`src/rtl/decode_execute_buffer_if.sv`:
```
// Decode-to-execute bus: hazard/flush controls, decoded operands in, registered copies out.
// The decode side uses the master modport, the pipeline register uses the slave modport.
interface decode_execute_buffer_if #(
  parameter int DATA_W = 16,
  parameter int REG_W  = 3,
  parameter int CTRL_W = 10,
  parameter int CNT_W  = 16
);
  logic              load_use_enable;
  logic              pop_case;
  logic              flush;
  logic [DATA_W-1:0] pc_decode;
  logic [DATA_W-1:0] rs_data_decode;
  logic [DATA_W-1:0] rd_data_decode;
  logic [DATA_W-1:0] imm_decode;
  logic [REG_W-1:0]  rs_decode;
  logic [REG_W-1:0]  rd_decode;
  logic [3:0]        alu_op_decode;
  logic [CTRL_W-1:0] ctrl_decode;

  logic [DATA_W-1:0] pc_exec;
  logic [DATA_W-1:0] rs_data_exec;
  logic [DATA_W-1:0] rd_data_exec;
  logic [DATA_W-1:0] imm_exec;
  logic [REG_W-1:0]  rs_exec;
  logic [REG_W-1:0]  rd_exec;
  logic [3:0]        alu_op_exec;
  logic [CTRL_W-1:0] ctrl_exec;
  logic              valid_exec;
  logic [CNT_W-1:0]  bubble_count;
  logic              hazard_overrun;

  modport master (
    output load_use_enable, pop_case, flush,
    output pc_decode, rs_data_decode, rd_data_decode, imm_decode,
    output rs_decode, rd_decode, alu_op_decode, ctrl_decode,
    input  pc_exec, rs_data_exec, rd_data_exec, imm_exec,
    input  rs_exec, rd_exec, alu_op_exec, ctrl_exec, valid_exec,
    input  bubble_count, hazard_overrun
  );

  modport slave (
    input  load_use_enable, pop_case, flush,
    input  pc_decode, rs_data_decode, rd_data_decode, imm_decode,
    input  rs_decode, rd_decode, alu_op_decode, ctrl_decode,
    output pc_exec, rs_data_exec, rd_data_exec, imm_exec,
    output rs_exec, rd_exec, alu_op_exec, ctrl_exec, valid_exec,
    output bubble_count, hazard_overrun
  );
endinterface

```
`src/rtl/decode_execute_buffer.sv`:
```
// Decode/execute pipeline register with bounded stall bubbles, flush, a saturating
// bubble counter and a sticky flag for stall requests that outlive MAX_STALL.
module decode_execute_buffer #(
  parameter int DATA_W    = 16,
  parameter int REG_W     = 3,
  parameter int CTRL_W    = 10,
  parameter int MAX_STALL = 2,
  parameter int CNT_W     = 16
) (
  input logic                  clk,
  input logic                  rst,
  decode_execute_buffer_if.slave bus
);

  typedef enum logic [1:0] {RUN, STALL1, STALL2, OVER} state_e;

  typedef struct packed {
    logic [DATA_W-1:0] pc;
    logic [DATA_W-1:0] rs_data;
    logic [DATA_W-1:0] rd_data;
    logic [DATA_W-1:0] imm;
    logic [REG_W-1:0]  rs;
    logic [REG_W-1:0]  rd;
    logic [3:0]        alu_op;
    logic [CTRL_W-1:0] ctrl;
    logic              valid;
  } stage_t;

  state_e           state_q, state_d;
  stage_t           stage_q, stage_d, decode_in;
  logic [CNT_W-1:0] bubble_count_q, bubble_count_d;
  logic             hazard_overrun_q, hazard_overrun_d;
  logic             stall_req;
  logic             honour;
  logic             overrun;

  // Both hazard detectors are active-low: either one at 0 asks for a bubble.
  assign stall_req = ~bus.load_use_enable | ~bus.pop_case;

  assign decode_in = '{
    pc:      bus.pc_decode,
    rs_data: bus.rs_data_decode,
    rd_data: bus.rd_data_decode,
    imm:     bus.imm_decode,
    rs:      bus.rs_decode,
    rd:      bus.rd_decode,
    alu_op:  bus.alu_op_decode,
    ctrl:    bus.ctrl_decode,
    valid:   1'b1
  };

  // NOTE: every signal written in an always_comb gets a default first, so no path leaves it unassigned and no latch is inferred.
  always_comb begin
    state_d = state_q;
    honour  = 1'b0;
    overrun = 1'b0;
    if (bus.flush) begin
      state_d = RUN;
    end else begin
      case (state_q)
        RUN: begin
          if (stall_req) begin
            honour  = 1'b1;
            state_d = STALL1;
          end
        end
        STALL1: begin
          if (!stall_req) begin
            state_d = RUN;
          end else if (MAX_STALL >= 2) begin
            honour  = 1'b1;
            state_d = STALL2;
          end else begin
            overrun = 1'b1;
            state_d = OVER;
          end
        end
        STALL2: begin
          if (stall_req) begin
            overrun = 1'b1;
            state_d = OVER;
          end else begin
            state_d = RUN;
          end
        end
        OVER: begin
          if (!stall_req) state_d = RUN;
        end
        default: state_d = RUN;
      endcase
    end
  end

  always_comb begin
    stage_d          = stage_q;
    bubble_count_d   = bubble_count_q;
    hazard_overrun_d = hazard_overrun_q | overrun;
    if (bus.flush) begin
      stage_d.ctrl   = '0;
      stage_d.alu_op = '0;
      stage_d.valid  = 1'b0;
      stage_d.rd     = '0;
    end else if (honour) begin
      // Bubble keeps operands and PC; only the control side is squashed.
      stage_d.ctrl   = '0;
      stage_d.alu_op = '0;
      stage_d.valid  = 1'b0;
      if (bubble_count_q != '1) bubble_count_d = bubble_count_q + CNT_W'(1);
    end else begin
      stage_d = decode_in;
    end
  end

  // NOTE: sequential state uses non-blocking assignments so every flop samples pre-edge values.
  always_ff @(posedge clk or posedge rst) begin
    if (rst) begin
      state_q          <= RUN;
      stage_q          <= '0;
      bubble_count_q   <= '0;
      hazard_overrun_q <= 1'b0;
    end else begin
      state_q          <= state_d;
      stage_q          <= stage_d;
      bubble_count_q   <= bubble_count_d;
      hazard_overrun_q <= hazard_overrun_d;
    end
  end

  assign bus.pc_exec        = stage_q.pc;
  assign bus.rs_data_exec   = stage_q.rs_data;
  assign bus.rd_data_exec   = stage_q.rd_data;
  assign bus.imm_exec       = stage_q.imm;
  assign bus.rs_exec        = stage_q.rs;
  assign bus.rd_exec        = stage_q.rd;
  assign bus.alu_op_exec    = stage_q.alu_op;
  assign bus.ctrl_exec      = stage_q.ctrl;
  assign bus.valid_exec     = stage_q.valid;
  assign bus.bubble_count   = bubble_count_q;
  assign bus.hazard_overrun = hazard_overrun_q;

endmodule

```
`src/flat_wrapper.sv`:
```
// flat-port wrapper written by rule: the top's interface ports become plain ports
module decode_execute_buffer_flat 
#(
  parameter int DATA_W    = 16,
  parameter int REG_W     = 3,
  parameter int CTRL_W    = 10,
  parameter int MAX_STALL = 2,
  parameter int CNT_W     = 16
)
  (clk, rst, bus_load_use_enable, bus_pop_case, bus_flush, bus_pc_decode, bus_rs_data_decode, bus_rd_data_decode, bus_imm_decode, bus_rs_decode, bus_rd_decode, bus_alu_op_decode, bus_ctrl_decode, bus_pc_exec, bus_rs_data_exec, bus_rd_data_exec, bus_imm_exec, bus_rs_exec, bus_rd_exec, bus_alu_op_exec, bus_ctrl_exec, bus_valid_exec, bus_bubble_count, bus_hazard_overrun);
  decode_execute_buffer_if #(.DATA_W(DATA_W), .REG_W(REG_W), .CTRL_W(CTRL_W), .CNT_W(CNT_W)) bus_i ();
  input logic clk;
  input logic rst;
  input wire logic [$bits(bus_i.load_use_enable)-1:0] bus_load_use_enable;
  input wire logic [$bits(bus_i.pop_case)-1:0] bus_pop_case;
  input wire logic [$bits(bus_i.flush)-1:0] bus_flush;
  input wire logic [$bits(bus_i.pc_decode)-1:0] bus_pc_decode;
  input wire logic [$bits(bus_i.rs_data_decode)-1:0] bus_rs_data_decode;
  input wire logic [$bits(bus_i.rd_data_decode)-1:0] bus_rd_data_decode;
  input wire logic [$bits(bus_i.imm_decode)-1:0] bus_imm_decode;
  input wire logic [$bits(bus_i.rs_decode)-1:0] bus_rs_decode;
  input wire logic [$bits(bus_i.rd_decode)-1:0] bus_rd_decode;
  input wire logic [$bits(bus_i.alu_op_decode)-1:0] bus_alu_op_decode;
  input wire logic [$bits(bus_i.ctrl_decode)-1:0] bus_ctrl_decode;
  output wire logic [$bits(bus_i.pc_exec)-1:0] bus_pc_exec;
  output wire logic [$bits(bus_i.rs_data_exec)-1:0] bus_rs_data_exec;
  output wire logic [$bits(bus_i.rd_data_exec)-1:0] bus_rd_data_exec;
  output wire logic [$bits(bus_i.imm_exec)-1:0] bus_imm_exec;
  output wire logic [$bits(bus_i.rs_exec)-1:0] bus_rs_exec;
  output wire logic [$bits(bus_i.rd_exec)-1:0] bus_rd_exec;
  output wire logic [$bits(bus_i.alu_op_exec)-1:0] bus_alu_op_exec;
  output wire logic [$bits(bus_i.ctrl_exec)-1:0] bus_ctrl_exec;
  output wire logic [$bits(bus_i.valid_exec)-1:0] bus_valid_exec;
  output wire logic [$bits(bus_i.bubble_count)-1:0] bus_bubble_count;
  output wire logic [$bits(bus_i.hazard_overrun)-1:0] bus_hazard_overrun;
  assign bus_i.load_use_enable = bus_load_use_enable;
  assign bus_i.pop_case = bus_pop_case;
  assign bus_i.flush = bus_flush;
  assign bus_i.pc_decode = bus_pc_decode;
  assign bus_i.rs_data_decode = bus_rs_data_decode;
  assign bus_i.rd_data_decode = bus_rd_data_decode;
  assign bus_i.imm_decode = bus_imm_decode;
  assign bus_i.rs_decode = bus_rs_decode;
  assign bus_i.rd_decode = bus_rd_decode;
  assign bus_i.alu_op_decode = bus_alu_op_decode;
  assign bus_i.ctrl_decode = bus_ctrl_decode;
  assign bus_pc_exec = bus_i.pc_exec;
  assign bus_rs_data_exec = bus_i.rs_data_exec;
  assign bus_rd_data_exec = bus_i.rd_data_exec;
  assign bus_imm_exec = bus_i.imm_exec;
  assign bus_rs_exec = bus_i.rs_exec;
  assign bus_rd_exec = bus_i.rd_exec;
  assign bus_alu_op_exec = bus_i.alu_op_exec;
  assign bus_ctrl_exec = bus_i.ctrl_exec;
  assign bus_valid_exec = bus_i.valid_exec;
  assign bus_bubble_count = bus_i.bubble_count;
  assign bus_hazard_overrun = bus_i.hazard_overrun;
  decode_execute_buffer #(.DATA_W(DATA_W), .REG_W(REG_W), .CTRL_W(CTRL_W), .MAX_STALL(MAX_STALL), .CNT_W(CNT_W)) u_core (.clk(clk), .rst(rst), .bus(bus_i));
endmodule
```
`config.mk`:
```
export PLATFORM = ihp-sg13g2
export DESIGN_NAME = decode_execute_buffer_flat
export DESIGN_NICKNAME = d
export VERILOG_FILES = /design/src/rtl/decode_execute_buffer_if.sv /design/src/rtl/decode_execute_buffer.sv /design/src/flat_wrapper.sv
export SDC_FILE = /design/constraint.sdc
export NUM_CORES = 1
export LEC_CHECK = 0
export ABC_AREA = 1
export BUFFER_PORTS_ARGS = -buffer_cell sg13g2_buf_4
export CORE_ASPECT_RATIO = 1.25
export CORE_MARGIN = 22
export CORE_UTILIZATION = 48
export DETAILED_ROUTE_END_ITERATION = 10
export PLACE_DENSITY = 0.79
export SLEW_MARGIN = 20
export SYNTH_ARGS = -nofsm -noshare
export SYNTH_HDL_FRONTEND = slang
export SYNTH_SLANG_ARGS = --single-unit
```
`constraint.sdc`:
```
create_clock -name clk -period 3.4 [get_ports clk]
set_input_delay 0.51 -clock clk [delete_from_list [all_inputs] [get_ports clk]]
set_output_delay 0.51 -clock clk [all_outputs]
set_load 0.01 [all_outputs]
```
==> impl_summary.txt, run 1 <==
----------------------------------------------------
[GRT]
  Number of antenna violations at the first check in global routing ... 0
  Global-route wire length before repair ... 26.6 mm
  Largest net degree at the start of global routing ... 17
  Via count of the first global-routing pass ... 3364
  Total Routing Usage GR ... between 8 and 9%
  Leftover overflow at the end of global routing ... 0

[Floorplan]
  Core outline area ... 15200 sq um
  Die Footprint ... 28800 sq um
  Die W ... 156 um
  Top-Level Pins ... 191
  Overall die height ... 184 um
  Number of standard-cell rows in the floorplan ... 36
  Effective utilization at floorplan ... 49.6%
  Well-Tap Cells ... 0

[Hold path]
  Count of cells along the worst hold path ... 1
  Path class of the lowest-slack min-delay path ... reg -> reg

[Timing]
  Count of pins over their slew limit ... 0
  Unrepaired setup endpoints after global routing ... no
  Accumulated negative setup slack ... 0 ns
  Worst Max-Slew Pin Slew ... roughly 0.24 ns
  Largest clock skew in the final design ... 0.00310 ns
  Final setup viols ... 0
  Final Hold Vio Count ... 0
  Ratio of final minimum period to clock period ... 61.2%
  Post-layout min period ... ~2.1 ns
  Pins over their fanout limit ... 1
  Tightest slew margin relative to the limit ... about nine tenths
  Achievable frequency ... 0.481 GHz

[Synthesis]
  Post-Syn Instances ... between 300 and 400
  Distinct cell type count after synthesis ... 19
  Synth warnings ... 1
  Sequential area share after synthesis ... 67.5%
  Top cells by area in the synthesized netlist ... dfrbpq_1, mux2_1, nand3_1
  Commonest cells post-synth ... dfrbpq_1, mux2_1, nand2_1, nand3_1, inv_1
  Main flop type after synthesis ... dfrbpq_1
  Leading cell type by number of instances after synthesis ... dfrbpq_1
  Net count after synthesis ... 407
  Number of synthesized register bits ... 104
  Largest area contributor in the netlist ... dfrbpq_1
  Average footprint of a synthesized cell ... 23.7 sq um
  Proportion of netlist area held by the largest area contributor ... 67.5%
  Netlist area before placement ... 7550 sq um

[Worst setup path]
  Peak per-stage delay on the critical path ... 0.25 ns
  Cell family with the largest share of critical-path delay ... simple AND/OR/NAND/NOR gates
  Path length in cells of the critical path ... 11
  Data required time at the worst endpoint ... approximately 3.6 ns
  Slowest stage cell, crit path ... nand4_1
  Critical path startpoint category ... flop
  CP Max Fanout ... 8
  Number of cell instances on the worst register-to-register path ... 11
  Worst setup path category ... reg -> reg
  Arrival time reported for the critical path endpoint ... between 2 and 2.5 ns
  CP Capture Type ... flop
  Ordered list of cells on the worst path ... nand2_2, nor3_2, nand4_1, nor3_2, nand4_1, nor2_1, nand3_1, nand2_2, buf_1, nand3_1, nand2_1
  CP Buf/Inv Count ... 1

[Clock tree]
  Clock transition at the registers of the reported paths ... 0.04 ns
  Resized Gates After CTS ... 0
  CTS H-Tree Depth ... 4
  Clock Tree Buf Depth ... 2
  Root buf cell ... buf_4
  Clock latency of the later-clocked register in the worst-skew pair ... 0.34 ns
  Hold-fix buffers at CTS ... 0
  CTS Sinks ... roughly 100
  Buffers inserted during post-CTS setup optimization ... 0
  CTS buffer count ... 17
  CTS tree ... built

[Drt]
  Pre-antenna DRT Iters ... 4
  Vias ... 3057
  Post-route ant nets ... 0
  Total detailed-routing wirelength ... 18.0 mm
  Vias per cell ... roughly 5.5
  Total routed wire length on the Metal2 layer ... between 10 and 15 mm
  Metal3 Routed Length ... 7.32 mm
  Wire length per cell ... approximately 32 um
  1st-iter DRT viols ... 98
  DR DRC count ... 0
  Routed Metal4 length ... 244 um

[Job]
  Count of max-cap constraint violations ... 0

[Finish]
  Layout Area Growth over Synthesis ... 44.0%
  Layout cell share with drive strength beyond 1 ... 38.4%
  Number of diodes added for antenna fixing ... 0
  Final core utilization ... 71.4%
  Final-stage net count ... 638

[Placement]
  GPL Wtd Cong ... 0.577
  Port Buf Inserts ... between 150 and 200
  Detail Placement HPWL ... 15.1 mm

[Status]
  Run status ... complete, but fails checks
  Failing checks ... fanout limit

[Power and ir drop]
  Power Density ... roughly 280 nW/um^2
  Leak ... 367 nW
  Largest voltage drop on the vdd net ... 3.26 mV

----------------------------------------------------
sequential cells by signal (all words and copies together) (netlist names):
register,count
u_core.state_q,2
u_core.bus.imm_exec,16
u_core.bus.rd_exec,3
u_core.bus.hazard_overrun,1
u_core.bus.rs_data_exec,16
u_core.bus.rd_data_exec,16
u_core.bus.rs_exec,3
u_core.bus.bubble_count,16
u_core.bus.valid_exec,1
u_core.bus.ctrl_exec,10
u_core.bus.pc_exec,16
u_core.bus.alu_op_exec,4
logic make-up (layout without fill, tap and decap cells):
family | count (synthesis) | after routing | synth area share [%]
DFF | 104 | 104 | 67.5
and+or+nand+nor | 84 | 84 | 9.59
muxes | 67 | 67 | 16.1
buffers and inverters | 43 | 280 | 3.82
AOI/OAI and AO/OA | 12 | 12 | 1.44
xor gates and xnor gates | 8 | 8 | 1.54
cell usage in the layout (no fill, tap or decap):
| cell | instances |
|---|---|
| nand3_1 | 33 |
| nor2_1 | 5 |
| inv_1 | 38 |
| mux2_1 | 67 |
| xor2_1 | 3 |
| nand4_1 | 2 |
| nor2_2 | 1 |
| nand2b_1 | 1 |
| nor2b_1 | 4 |
| nand2_1 | 33 |
| buf_8 | 16 |
| buf_1 | 35 |
| a21oi_1 | 6 |
| nor3_2 | 3 |
| dfrbpq_1 | 104 |
| xnor2_1 | 5 |
| buf_4 | 191 |
| nand2_2 | 2 |
| o21ai_1 | 6 |
path summary, 6_finish.rpt:
path | from | slack, ns | end
worst max register to register | u_core.bus.bubble_count[0] | 1.32 | u_core.bus.bubble_count[5]
worst min-delay path | u_core.state_q[0] | 0.27 | u_core.state_q[0]
worst max-delay path | u_core.bus.bubble_count[0] | 1.32 | u_core.bus.bubble_count[5]
worst min register to register | u_core.state_q[0] | 0.27 | u_core.state_q[0]
max in group asynchronous | rst | 2.05 | u_core.bus.pc_exec[8]
min in group asynchronous | rst | 0.57 | u_core.bus.rd_data_exec[0]
report_power, final:
part / switching (W) / internal [W]
Clock: 0.000289 / 0.000362
Sequential: 0.0000682 / 0.00184
Combinational: 0.000181 / 0.000295
final cells by class:
class	instances	area [sq um]
sequential	104	5090
fill	676	4350
timing repair buffer	225	3010
multi-input combinational	171	2160
clock buffer	17	392
inverter	30	163
clock inverter	8	43.5
routing by layer:
metal | GRT usage, % | share of wire [%]
Metal2 | 23.9 | 58
Metal3 | 12.2 | 41
Metal4 | 0 | 1.4
Metal5 | 0 | 0
per-stage QoR:
step                      std cells  cell area (sq um)  setup WS, ns  hold slack (ns)  power, W
after CTS                       555              10900          1.34            0.275   0.00305
after global placement          530              10400          1.47            0.260   0.00239
final                           555              10900          1.32            0.270   0.00303
after global routing            555              10900          1.07            0.282   0.00313
after floorplan                 318               7550         0.894            0.248   0.00210
after detailed placement        530              10400          1.35            0.264   0.00240
(Power assumes the default switching activity.)
==> run 2: changes to the inputs <==
--- a/config.mk
+++ b/config.mk
@@ -9,9 +9,9 @@
 export BUFFER_PORTS_ARGS = -buffer_cell sg13g2_buf_4
 export CORE_ASPECT_RATIO = 1.25
 export CORE_MARGIN = 22
-export CORE_UTILIZATION = 48
+export CORE_UTILIZATION = 44
 export DETAILED_ROUTE_END_ITERATION = 10
-export PLACE_DENSITY = 0.79
+export PLACE_DENSITY = 0.76
 export SLEW_MARGIN = 20
 export SYNTH_ARGS = -nofsm -noshare
 export SYNTH_HDL_FRONTEND = slang
==> constraint.sdc (replaced) <==
create_clock -name clk -period 1.9 [get_ports clk]
set_input_delay 0.285 -clock clk [delete_from_list [all_inputs] [get_ports clk]]
set_output_delay 0.285 -clock clk [all_outputs]
set_load 0.01 [all_outputs]
==> impl_summary.txt, run 2 (same netlist as run 1, synthesis figures left out) <==
----------------------------------------------------
[Clock tree]
  CTS Sinks ... roughly 100
  CTS tree ... built
  Root buf cell ... buf_8
  Clock Tree Buf Depth ... 2
  Resized Gates After CTS ... 0
  Clock transition at the registers of the reported paths ... 0.03 ns
  CTS buffer count ... 17
  CTS H-Tree Depth ... 4
  Clock latency of the later-clocked register in the worst-skew pair ... 0.30 ns

[Worst setup path]
  CP Capture Type ... flop
  Number of cell instances on the worst register-to-register path ... 12
  Arrival time reported for the critical path endpoint ... 1.93 ns
  Worst setup path category ... reg -> reg
  Critical path startpoint category ... flop
  Data required time at the worst endpoint ... about 2.1 ns
  CP Max Fanout ... 8

[Job]
  Count of max-cap constraint violations ... 0

[Floorplan]
  Effective utilization at floorplan ... 45.1%
  Overall die height ... around 190 um
  Die W ... between 150 and 200 um
  Die Footprint ... between 30000 and 40000 sq um
  Well-Tap Cells ... 0
  Core outline area ... 16800 sq um
  Number of standard-cell rows in the floorplan ... 38
  Top-Level Pins ... 191

[Status]
  Run status ... complete, but fails checks
  Failing checks ... fanout limit

[Power and ir drop]
  Sw frac ... 17.3%
  Power Density ... 543 nW/um^2
  Switching pwr ... between 0.001 and 0.0015 W
  Total internal power ... 0.00510 W
  Clock network fraction of design power ... 30.7%
  Combinational share of power ... 13.9%
  Leak ... 450 nW
  Largest voltage drop on the vdd net ... around 12 mV
  Sequential Power Share ... 55.4%

[GRT]
  Number of antenna violations at the first check in global routing ... 0
  Total Routing Usage GR ... under 10%
  Via count of the first global-routing pass ... approximately 3200
  Global-route wire length before repair ... approximately 25 mm
  Largest net degree at the start of global routing ... 17
  Leftover overflow at the end of global routing ... 0

[Finish]
  Layout cell share with drive strength beyond 1 ... 39.2%
  Leading cell type in the layout, fill and taps excluded ... buf_4
  Final standard cell count with taps included and fillers excluded ... 567
  Most frequent cells in the layout ... buf_4, dfrbpq_1, mux2_1, buf_1, inv_1
  Final-stage net count ... between 600 and 700
  Layout Area Growth over Synthesis ... 50.3%
  Final core utilization ... about two thirds
  Number of diodes added for antenna fixing ... 0

[Timing]
  Pins over their fanout limit ... 1
  Largest clock skew in the final design ... roughly 0.0036 ns
  Tightest slew margin relative to the limit ... 90.9%
  WHS ... 0.133 ns
  Final Hold Vio Count ... 0
  Achievable frequency ... 0.568 GHz
  Worst Max-Slew Pin Slew ... approximately 0.23 ns
  Final setup viols ... 0
  Ratio of final minimum period to clock period ... between 90% and 100%
  Post-layout min period ... 1.76 ns
  Count of pins over their slew limit ... 0

[Drt]
  Total detailed-routing wirelength ... 17.5 mm
  Pre-antenna DRT Iters ... 4
  Vias ... 3035
  Vias per cell ... between 5 and 6
  DR DRC count ... 0
  Post-route ant nets ... 0
  Wire length per cell ... 30.9 um
  1st-iter DRT viols ... 150

[Placement]
  Port Buf Inserts ... 190
  Placed instance count ... 538
  Detail Placement HPWL ... 14.7 mm
  GPL Wtd Cong ... 0.598

[Hold path]
  Path class of the lowest-slack min-delay path ... in -> reg
  Count of cells along the worst hold path ... 3

----------------------------------------------------
run 2: changes by cell type in the layout (fill, tap and decap cells not counted), sizes merged:
cell  change
buf      +12
run 2: stage by stage:
step           area, sq um  total power (W)  setup TNS (ns)  setup WS (ns)
2_1_floorplan         7550          0.00374               0          0.235
3_3_place_gp         10500          0.00429               0          0.217
3_5_place_dp         10500          0.00430               0          0.114
4_1_cts              11300          0.00621               0         0.0983
5_1_grt              11300          0.00636         -0.0441        -0.0182
6_report             11300          0.00616               0          0.140
run 2: final timing paths:
kind / startpoint / slack [ns] / end
max in group asynchronous: rst / 1.08 / u_core.bus.rd_data_exec[1]
min: bus_ctrl_decode[1] / 0.13 / u_core.bus.ctrl_exec[1]
min reg2reg: u_core.state_q[0] / 0.28 / u_core.state_q[0]
max: u_core.bus.bubble_count[0] / 0.14 / u_core.bus.bubble_count[0]
min in group asynchronous: rst / 0.31 / u_core.bus.pc_exec[1]
max reg2reg: u_core.bus.bubble_count[0] / 0.14 / u_core.bus.bubble_count[0]
run 2: timing repair:
item,in CTS,in global routing
hold buffers,0,0
setup endpoints to repair,0,8
setup buffers,0,4
run 2: power by group through the flow:
stage	clock network [W]	logic [W]	registers (W)
after floorplan	0	0.000275	0.00347
after global placement	0	0.000861	0.00343
after detailed placement	0	0.000869	0.00343
after CTS	0.00193	0.000874	0.00341
after global routing	0.00200	0.000924	0.00344
final	0.00189	0.000856	0.00341
run 2: critical path, stage by stage, from the launching register on:
cell and delay [ns]:
dfrbpq_1 0.24, nand2_2 0.10, nor3_2 0.15, nand4_1 0.13, buf_2 0.11, nor3_2 0.08, nand4_1 0.18, nor2_1 0.13
nand3_1 0.14, nand2_2 0.11, buf_2 0.15, nand3_1 0.09, nand2_1 0.05
run 2: layer usage:
| layer | vias to the layer above | routed length (um) | global-route usage (%) |
|---|---|---|---|
| Metal1 | 1644 | - | - |
| Metal2 | 1359 | 10100 | 20.5 |
| Metal3 | 32 | 7310 | 11.5 |
| Metal4 | 0 | 101 | 0 |
| Metal5 | - | 0 | 0 |
run 2: area by class of cell:
type,instances,area [sq um]
fillers,746,5410
flip-flops and latches,104,5090
repair buffers,237,3130
multi-input cells,171,2160
clock buffers,17,749
clock inverters,8,43.5
inverters,30,165
